$ cat config.mk
export PLATFORM = ihp-sg13g2
export DESIGN_NAME = fan_speed
export DESIGN_NICKNAME = d
export VERILOG_FILES = /design/src/rtl/fan_speed.sv
export SDC_FILE = /design/constraint.sdc
export NUM_CORES = 1
export LEC_CHECK = 0
export BUFFER_PORTS_ARGS = -buffer_cell sg13g2_buf_2
export CAP_MARGIN = 20
export CORE_MARGIN = 30
export CORE_UTILIZATION = 40
export DETAILED_ROUTE_END_ITERATION = 12
export GPL_ROUTABILITY_DRIVEN = 0
export PLACE_DENSITY = 0.63
export SLEW_MARGIN = 20
export SYNTH_ARGS = -nofsm -noshare
export SYNTH_HDL_FRONTEND = slang
export SYNTH_SLANG_ARGS = --single-unit
$ cat constraint.sdc
create_clock -name clk -period 1.6 [get_ports clk]
set_input_delay 0.08 -clock clk [delete_from_list [all_inputs] [get_ports clk]]
set_output_delay 0.08 -clock clk [all_outputs]
set_load 0.1 [all_outputs]
$ cat src/rtl/fan_speed.sv
// fan_speed: fixed-period PWM generator for a fan driver pin.
// A free-running WIDTH-bit counter sets a 2^WIDTH clock period. pwm_data is
// high for `speed` clocks of each period. The setpoint is only taken at
// period start, so mid-period changes never truncate or split a pulse.
// Optional build macro FAN_SPEED_PERIOD_PULSE_EN adds a period_start strobe
// aligned with the first pwm_data cycle of each period.
module fan_speed #(
    parameter int WIDTH = 8
) (
    input  logic             clk,
    input  logic             arst,
    input  logic [WIDTH-1:0] speed,
`ifdef FAN_SPEED_PERIOD_PULSE_EN
    output logic             period_start,
`endif
    output logic             pwm_data
);

    logic [WIDTH-1:0] cnt;
    logic [WIDTH-1:0] spd_q;
    logic [WIDTH-1:0] eff;
    logic             at_start;

    // The compare uses the live setpoint on the period's first edge, so the
    // new value takes effect with no extra cycle of latency.
    always_comb begin
        at_start = (cnt == '0);
        eff      = at_start ? speed : spd_q;
    end

    // Period counter, setpoint latch and registered PWM output.
    always_ff @(posedge clk or posedge arst) begin
        if (arst) begin
            cnt      <= '0;
            spd_q    <= '0;
            pwm_data <= 1'b0;
        end else begin
            cnt      <= cnt + 1'b1;          // natural wrap, no idle cycle
            if (at_start)
                spd_q <= speed;
            pwm_data <= (cnt < eff);         // max setpoint leaves one low clock
        end
    end

`ifdef FAN_SPEED_PERIOD_PULSE_EN
    // One-clock strobe covering the first output cycle of every period.
    always_ff @(posedge clk or posedge arst) begin
        if (arst)
            period_start <= 1'b0;
        else
            period_start <= at_start;
    end
`endif

endmodule

* Word-level counts from Yosys, hierarchy flattened
Cells that the tools add are included.
** Word-level totals
- Register bits after elaboration :: 17
- Bits of input ports :: 10
- Output and inout port bits :: 1
- Logic and storage cells :: 7
** Operators by class
- $add $sub $neg :: 1
- Order comparisons :: 1
- Mux-type cells :: 1
- Reduce and logical (&&, ||, !) cells :: 1
** Operators by type and width (count)
- $add A8 B1 Y8 const B :: 1
- $logic_not A8 Y1 :: 1
- $lt A8 B8 Y1 :: 1
- $mux W8 :: 1

* Logic depth before layout (Yosys ltp)
Gate-level depths: netlist (run 1).
- Depth in word-level cells :: 3
- Mapped depth :: 7
- Mapped depth without buffers :: 6

* Least setup slack after synthesis (run 1)
No wires, ideal clock.
- Path type :: register to register
- Start point :: register cnt[0]
- End point :: register pwm_data
- Setup time :: 0.123 ns
- Data arrival time :: 1.050 ns
- Required time :: 1.477 ns
- Path slack :: 0.427 ns
- Cell stages (with the launch flop) :: 8
- Path buffers :: 1
- Clock period less this slack :: 1.173 ns
- Cell sequence :: dfrbpq_1 nor4_2 and2_1 buf_8 mux2_1 a221oi_1 and3_1 o21ai_1
** On the way
- Longest elaborated chain between the ends :: 3
** Ends and longest elaborated chain
- start: declaration :: RTL line 19 : logic [WIDTH-1:0] cnt;
- start signal: assignment :: RTL line 38 : cnt <= cnt + 1'b1;
- $logic_not A8 Y1 :: RTL line 27 : at_start = (cnt == '0);
- $mux W8
- $lt A8 B8 Y1 * :: RTL line 41 : pwm_data <= (cnt < eff);
- end signal: assignment :: RTL line 41
- end: declaration :: RTL line 16 : output logic pwm_data
Every way passes the cells marked *; elsewhere a longest branch is shown, timed or not.

* Worst setup path after layout (run 1)
Ends and elaborated chain as after synthesis.

==> results of run 1 <==
==> power by group through the flow <==
stage | logic [mW] | registers [mW] | clock network (mW)
2_1_floorplan | 0.0210 | 0.578 | 0
3_3_place_gp | 0.0387 | 0.575 | 0
3_5_place_dp | 0.0388 | 0.575 | 0
4_1_cts | 0.0393 | 0.567 | 0.172
5_1_grt | 0.0423 | 0.567 | 0.187
6_report | 0.0389 | 0.567 | 0.168
==> cell usage after synthesis <==
master,number
and3_1,1
or4_1,1
a21o_1,3
nand2_1,4
a221oi_1,1
nor3_1,2
nor4_2,2
o21ai_1,5
nand2_2,1
mux2_1,3
buf_8,1
inv_1,11
nand3_1,2
nor4_1,4
nand4_1,1
a21oi_1,1
xnor2_1,6
and2_1,2
nand2b_1,2
dfrbpq_1,17
xor2_1,1
nor2b_1,6
mux2_2,3
nor2_1,3
==> cell type report <==
type	instances	area, sq um
inverter	11	59.9
clock buffer	5	45.4
clock inverter	3	16.3
sequential	17	833
multi-input combinational	54	637
timing repair buffer	12	105
fill	229	2050
==> path summary, 6_finish.rpt <==
check	to	slack, ns	cells past startpoint
min	spd_q[1]	0.05	3
min in group asynchronous	cnt[3]	0.10	2
min reg2reg	spd_q[0]	0.32	2
max reg2reg	pwm_data	0.25	6
max	pwm_data	0.25	6
max in group asynchronous	pwm_data	1.21	3
==> sequential cells by signal, indices dropped and copies added (netlist names) <==
name / flops
cnt: 8
pwm_data: 1
spd_q: 8
==> logic make-up (layout without fill, tap and decap cells) <==
| logic type | after synthesis | after routing | share of synthesized area [%] |
|---|---|---|---|
| compound gates | 10 | 10 | 6.89 |
| flops | 17 | 17 | 53.6 |
| simple gates | 31 | 31 | 20.2 |
| mux | 6 | 6 | 7.36 |
| xor+xnor | 7 | 7 | 6.54 |
| buf+inv | 12 | 31 | 5.37 |
==> layer usage <==
layer / vias up / share of wire [%]
Metal5: - / 0
Metal4: 0 / 0
Metal3: 0 / 48
Metal2: 264 / 52
Metal1: 329 / -
==> through the flow <==
stage	utilization (%)	worst slack [ns]	area (sq um)	instances
after floorplan	-	0.427	1550	83
after CTS	45.3	0.262	1700	102
after global placement	43.7	0.332	1630	94
after global routing	45.3	0.199	1700	102
final	45.3	0.253	1700	102
after detailed placement	43.7	0.281	1630	94
==> worst min-delay path, delay by kind of cell <==
| kind | cells | cell delay (ns) |
|---|---|---|
| buffers and inverters | 1 | 0.06 |
| and+or+nand+nor | 1 | 0.04 |
| AOI/OAI and AO/OA | 1 | 0.04 |
==> run summary, run 1 <==
Area growth, synth to finish = 9.23%
Worst EP required = 1.68 ns
syn_area_per_cell = 18.7 sq um
diode count = 0
Die Area = 0.0150 sq mm
Worst Setup SP = cnt[0]
Sw Share = 15.9%
DR DRC count = 0
post-DP HPWL = 1910 um
max-fanout violation count = 0
most frequent cells in the layout = dfrbpq_1 (17), buf_2 (15), inv_1 (14)
kind of critical path = reg -> reg
CTS root buf = buf_2
Post-CTS Resized = 0
Worst Path Buf+Inv = 0
nets = 111
Die H = 122 um
Final min period = 1.35 ns
DR WL/cell = 23.8 um
Setup crit start kind = flip-flop
post-route ant nets = 0
hold buffers post-CTS = 0
Metal4 wire len = 0 um
initial antenna violation count = 0
CP top delay family = simple AND/OR/NAND/NOR gates
clock share of power = 21.7%
CTS tree = done
final number of max-transition violations = 0
sequential share of the synthesized area = 53.6%
first-pass GRT wire length = 3650 um
slowest CP cell = dfrbpq_1
Post-Syn Nets = 93
Pwr Density = 456 mW/mm^2
cell taking the most area after synthesis = dfrbpq_1
wl on Metal2 = 1260 um
worst hold start = speed[1]
Max Cap Violations = 0
clock slew at reported path FFs = 0.06 ns
Vias per Instance = 5.81
worst min path class = in -> reg
Clock Skew = 0.00621 ns
most common cell after layout, fill and taps aside = dfrbpq_1
gr ovfl total = 0
drt pass-1 iters = 3
Detailed Route Iter0 Violations = 25
Top Usage Layer GRT = Metal2
Syn. warnings = 1
combinational power share = 5.0%
cell-by-cell trace of the critical path = nor4_2 -> and2_1 -> mux2_1 -> a221oi_1 -> and3_1 -> o21ai_1
Core Rows = 16
status = finished, final reports clean
GR Util Metal2 = 5.70%
DIE WIDTH = 122 um
Num Clock Sinks = 17
largest net degree at the start of global routing = 9
largest cells by area after synthesis = dfrbpq_1 (54%), xnor2_1 (5.6%), mux2_2 (3.9%), inv_1 (3.9%), mux2_1 (3.5%)
worst-case clock buffer depth = 2
VDD IR-drop max = 1860 uV
area fraction of the dominant cell type after synthesis = 53.6%
Yosys cell types = 24
Crit Path Max Fanout = 8
crit path DAT = 1.42 ns
total CTS buffers = 5
WL final = 2430 um
H-tree depth = 2
initial cell density of the core = 41.5%
Worst Max-Slew Pin Slew = 0.222 ns
CP peak stage delay = 0.25 ns
Metal3 usage = 4.23%
sequential share of power = 73.3%
RSZ-0062 raised after global routing = no
cell internal pwr = 650 uW
gr usage total = 2.44%
vias in the first global route = 625
worst rel slew slack = 91.2%
Metal3 WL = 1170 um
Final period util = 84.2%
Hold Vio Cnt, Final = 0
Core Region = 0.00374 sq mm
Power Total = 774 uW
Tapcells = 0
post-synthesis cell area = 0.00155 sq mm
synthesized flop and latch total = 17
Clk Latency, worst-skew pair = 0.20 ns
Lkg Pwr = 135 nW
Synth Instances = 83
GR Util Metal4 = 0%
setup violators final = 0
total negative slack = 0 ns
I/O pin count = 11
final hold slack = 0.0452 ns
Buffers on Ports = 10
worst reg2reg path startpoint = cnt[0]
Crit. End Element = flip-flop
via count = 593
Setup Fix Bufs, Post-CTS = 0
Max Clock Freq = 0.742 GHz
layout cell share with drive strength beyond 1 = 20.6%
Sw Pwr = 123 uW
Note: power is estimated with default switching activity, not from simulation.
==> inputs of run 2 (changes only) <==
Clock period 1.6 ns to 1.4 ns, I/O delays scaled along.
==> run summary, run 2 (same netlist as run 1, synthesis figures left out) <==
status = finished, final reports clean
gr ovfl total = 0
H-tree depth = 2
Setup crit start kind = flip-flop
cell internal pwr = 743 uW
Die Area = 0.0150 sq mm
gr usage total = 2.41%
hold buffers post-CTS = 0
Setup Fix Bufs, Post-CTS = 0
DIE WIDTH = 122 um
Max Clock Freq = 0.790 GHz
post-DP HPWL = 1910 um
Sw Pwr = 134 uW
wl on Metal2 = 1190 um
total negative slack = 0 ns
worst-case clock buffer depth = 2
Area growth, synth to finish = 11.1%
initial cell density of the core = 41.5%
Lkg Pwr = 133 nW
post-placement setup slack = 0.157 ns
DR DRC count = 0
Buffers on Ports = 10
placed inst area = 0.00166 sq mm
Final min period = 1.27 ns
DR WL/cell = 22.6 um
Metal3 WL = 1200 um
Metal4 wire len = 3 um
CTS tree = done
Core Region = 0.00374 sq mm
Final period util = 90.4%
Crit. End Element = flip-flop
Detailed Route Iter0 Violations = 35
max-fanout violation count = 0
VDD IR-drop max = 2670 uV
Hold Vio Cnt, Final = 0
largest net degree at the start of global routing = 9
nets = 115
Die H = 122 um
Vias per Instance = 5.75
Setup WS post-layout = 0.135 ns
worst min path class = in -> reg
Max Cap Violations = 0
design area = 0.00173 sq mm
Worst Max-Slew Pin Slew = 0.223 ns
biggest registers after layout = cnt x8, spd_q x8, pwm_data x1
total CTS buffers = 5
layout cell share with drive strength beyond 1 = 19.8%
CTS root buf = buf_2
Sw Share = 15.2%
via count = 610
most common cell after layout, fill and taps aside = dfrbpq_1
drt pass-1 iters = 2
Num Clock Sinks = 17
kind of critical path = reg -> reg
WL final = 2390 um
setup violators final = 0
worst rel slew slack = 91.1%
first-pass GRT wire length = 3740 um
Tapcells = 0
clock share of power = 21.1%
most frequent cells in the layout = dfrbpq_1 (17), buf_2 (15), inv_1 (14)
Fillers = 230
post-route ant nets = 0
vias in the first global route = 661
combinational power share = 5.1%
I/O pin count = 11
sequential share of power = 73.9%
Post-CTS Resized = 0
diode count = 0
Crit Path Max Fanout = 7
RSZ-0062 raised after global routing = no
Clock Skew = 0.00536 ns
Clk Latency, worst-skew pair = 0.18 ns
clock slew at reported path FFs = 0.05 ns
initial antenna violation count = 0
crit path DAT = 1.34 ns
final number of max-transition violations = 0
Worst EP required = 1.47 ns
Pwr Density = 508 mW/mm^2
Core Rows = 16
==> run 2: cell count changes in the layout (fill, tap and decap cells not counted), sizes merged <==
cell / before / now
buf: 17 / 21
==> run 2: layout make-up <==
class                      count  area (sq um)  area share [%]
inverter                      11          59.9            3.47
clock inverter                 3          16.3           0.946
timing repair buffer          16           134            7.78
sequential                    17           833            48.3
clock buffer                   5          45.4            2.63
multi-input combinational     54           637            36.9
==> run 2: through the flow <==
stage / cells / utilization [%] / hold WS [ns] / total power, mW
final: 106 / 46.1 / 0.0533 / 0.877
after global routing: 106 / 46.1 / 0.0486 / 0.905
after CTS: 106 / 46.1 / 0.0436 / 0.884
after detailed placement: 98 / 44.4 / 0.245 / 0.701
after global placement: 98 / 44.4 / 0.237 / 0.702
after floorplan: 83 / - / 0.166 / 0.684
==> run 2: critical path, cell delays in order (launching register included) <==
cell	delay, ns
dfrbpq_1	0.25
nor4_2	0.18
nand2_2	0.17
mux2_1	0.17
a221oi_1	0.17
and3_1	0.16
o21ai_1	0.05
==> run 2: worst paths after layout <==
path | startpoint | endpoint | slack, ns | cells after the start
min in group asynchronous | arst | cnt[3] | 0.10 | 2
min reg2reg | spd_q[0] | spd_q[0] | 0.31 | 2
max in group asynchronous | arst | cnt[1] | 1.01 | 3
min | speed[0] | spd_q[0] | 0.05 | 3
max | cnt[1] | pwm_data | 0.13 | 6
max reg2reg | cnt[1] | pwm_data | 0.13 | 6
==> run 2: metal layers <==
metal / global-route usage [%] / part of all wire (%)
Metal3: 4.53 / 50
Metal4: 0 / 0.13
Metal2: 5.15 / 50
Metal5: 0 / 0
==> run 2: power by group through the flow <==
stage	logic [mW]	registers [mW]	clock network [mW]
2_1_floorplan	0.0239	0.660	0
3_3_place_gp	0.0448	0.657	0
3_5_place_dp	0.0441	0.657	0
4_1_cts	0.0448	0.648	0.192
5_1_grt	0.0489	0.648	0.208
6_report	0.0443	0.648	0.185
==> inputs of run 3 (changes only) <==
Settings changed: BUFFER_PORTS_ARGS -buffer_cell sg13g2_buf_2 to -buffer_cell sg13g2_buf_1.
==> run summary, run 3 (same netlist as run 1, synthesis figures left out) <==
CTS tree = done
Num Clock Sinks = 17
worst r2r path cells = 6
WL final = 2330 um
status = finished, final reports clean
layout cell share with drive strength beyond 1 = 10.5%
Clock Skew = 0.00696 ns
Final min period = 1.30 ns
Hold Vio Cnt, Final = 0
Die Area = 0.0150 sq mm
Crit. End Element = flip-flop
hold buffers post-CTS = 0
worst hold start = speed[0]
multi-input gate area in the final layout = 637 sq um
worst reg2reg path startpoint = cnt[1]
Lkg Pwr = 130 nW
Crit Path Max Fanout = 7
reg-to-reg slack, setup = 0.1 ns
Finished Core Util = 45.4%
DR WL/cell = 22.2 um
Detailed Route Iter0 Violations = 26
R2R Path End = pwm_data
gr usage total = 2.56%
Final period util = 93.0%
Worst Max-Slew Pin Slew = 0.421 ns
diode count = 0
Area growth, synth to finish = 9.46%
hold-critical path depth = 3
worst min path class = in -> reg
total CTS buffers = 5
first-pass GRT wire length = 3840 um
worst-case clock buffer depth = 2
drt pass-1 iters = 3
vias in the first global route = 638
Tapcells = 0
most common cell after layout, fill and taps aside = dfrbpq_1
Buffers on Ports = 10
via count = 580
DR DRC count = 0
VDD IR-drop max = 3510 uV
Core Region = 0.00374 sq mm
Max Cap Violations = 0
DIE WIDTH = 122 um
I/O pin count = 11
nets = 114
total negative slack = 0 ns
largest net degree at the start of global routing = 9
CTS root buf = buf_2
Vias per Instance = 5.52
initial cell density of the core = 41.5%
Die H = 122 um
Fillers = 242
post-DP HPWL = 1970 um
clock slew at reported path FFs = 0.05 ns
kind of critical path = reg -> reg
setup violators final = 0
Setup crit start kind = flip-flop
Sequential Area = 833 sq um
crit path DAT = 1.38 ns
Clk Latency, worst-skew pair = 0.19 ns
final number of max-transition violations = 0
design area = 0.00170 sq mm
Hold EP = spd_q[0]
Setup Fix Bufs, Post-CTS = 0
placed inst area = 0.00164 sq mm
worst rel slew slack = 83.2%
Core Rows = 16
Worst EP required = 1.47 ns
RSZ-0062 raised after global routing = no
Max Clock Freq = 0.768 GHz
Pwr Density = 514 mW/mm^2
gr ovfl total = 0
max-fanout violation count = 0
initial antenna violation count = 0
biggest registers after layout = cnt x8, spd_q x8, pwm_data x1
most frequent cells in the layout = dfrbpq_1 (17), buf_1 (15), inv_1 (14)
post-route ant nets = 0
Post-CTS Resized = 0
H-tree depth = 2
Power Total = 875 uW
==> run 3: layout make-up <==
type	count	area share [%]
Inverter	11	3.52
Multi-Input combinational cell	54	37.5
Timing Repair Buffer	15	6.40
Clock inverter	3	0.961
Sequential cell	17	49.0
Clock buffer	5	2.67
==> run 3: power by group <==
part	internal, mW	switching (mW)
clock	0.0772	0.108
combinational	0.0190	0.0221
sequential	0.645	0.00387
==> run 3: metrics by stage <==
step | cells | setup slack (ns) | hold slack, ns
after floorplan | 83 | 0.227 | 0.166
after global placement | 97 | 0.157 | 0.242
after detailed placement | 97 | 0.0965 | 0.243
after CTS | 105 | 0.0906 | 0.0406
after global routing | 105 | 0.0248 | 0.0470
final | 105 | 0.0978 | 0.0496
==> run 3: worst max-delay path, stage by stage, from the launching register on <==
cell and delay, ns:
dfrbpq_1 0.25, nor4_2 0.20, nand2_2 0.18, mux2_1 0.17, a221oi_1 0.18, and3_1 0.16, o21ai_1 0.05
==> run 3: per-layer routing <==
metal   part of all wire [%]  wire [um]  global-route usage (%)  vias up
Metal5                     0          0                       0        -
Metal4                   1.5         36                       0        0
Metal3                    47       1100                    4.33        4
Metal2                    51       1190                    6.09      239
Metal1                     -          -                       -      337
==> run 3: how the worst max path moves through the flow <==
stage	from	slack, ns	cells after the start	end
after floorplan	cnt[0]	0.23	7	pwm_data
after global routing	cnt[1]	0.02	6	pwm_data
final	cnt[1]	0.1	6	pwm_data
after global placement	cnt[1]	0.16	6	pwm_data
after detailed placement	cnt[1]	0.1	6	pwm_data
after CTS	cnt[1]	0.09	6	pwm_data
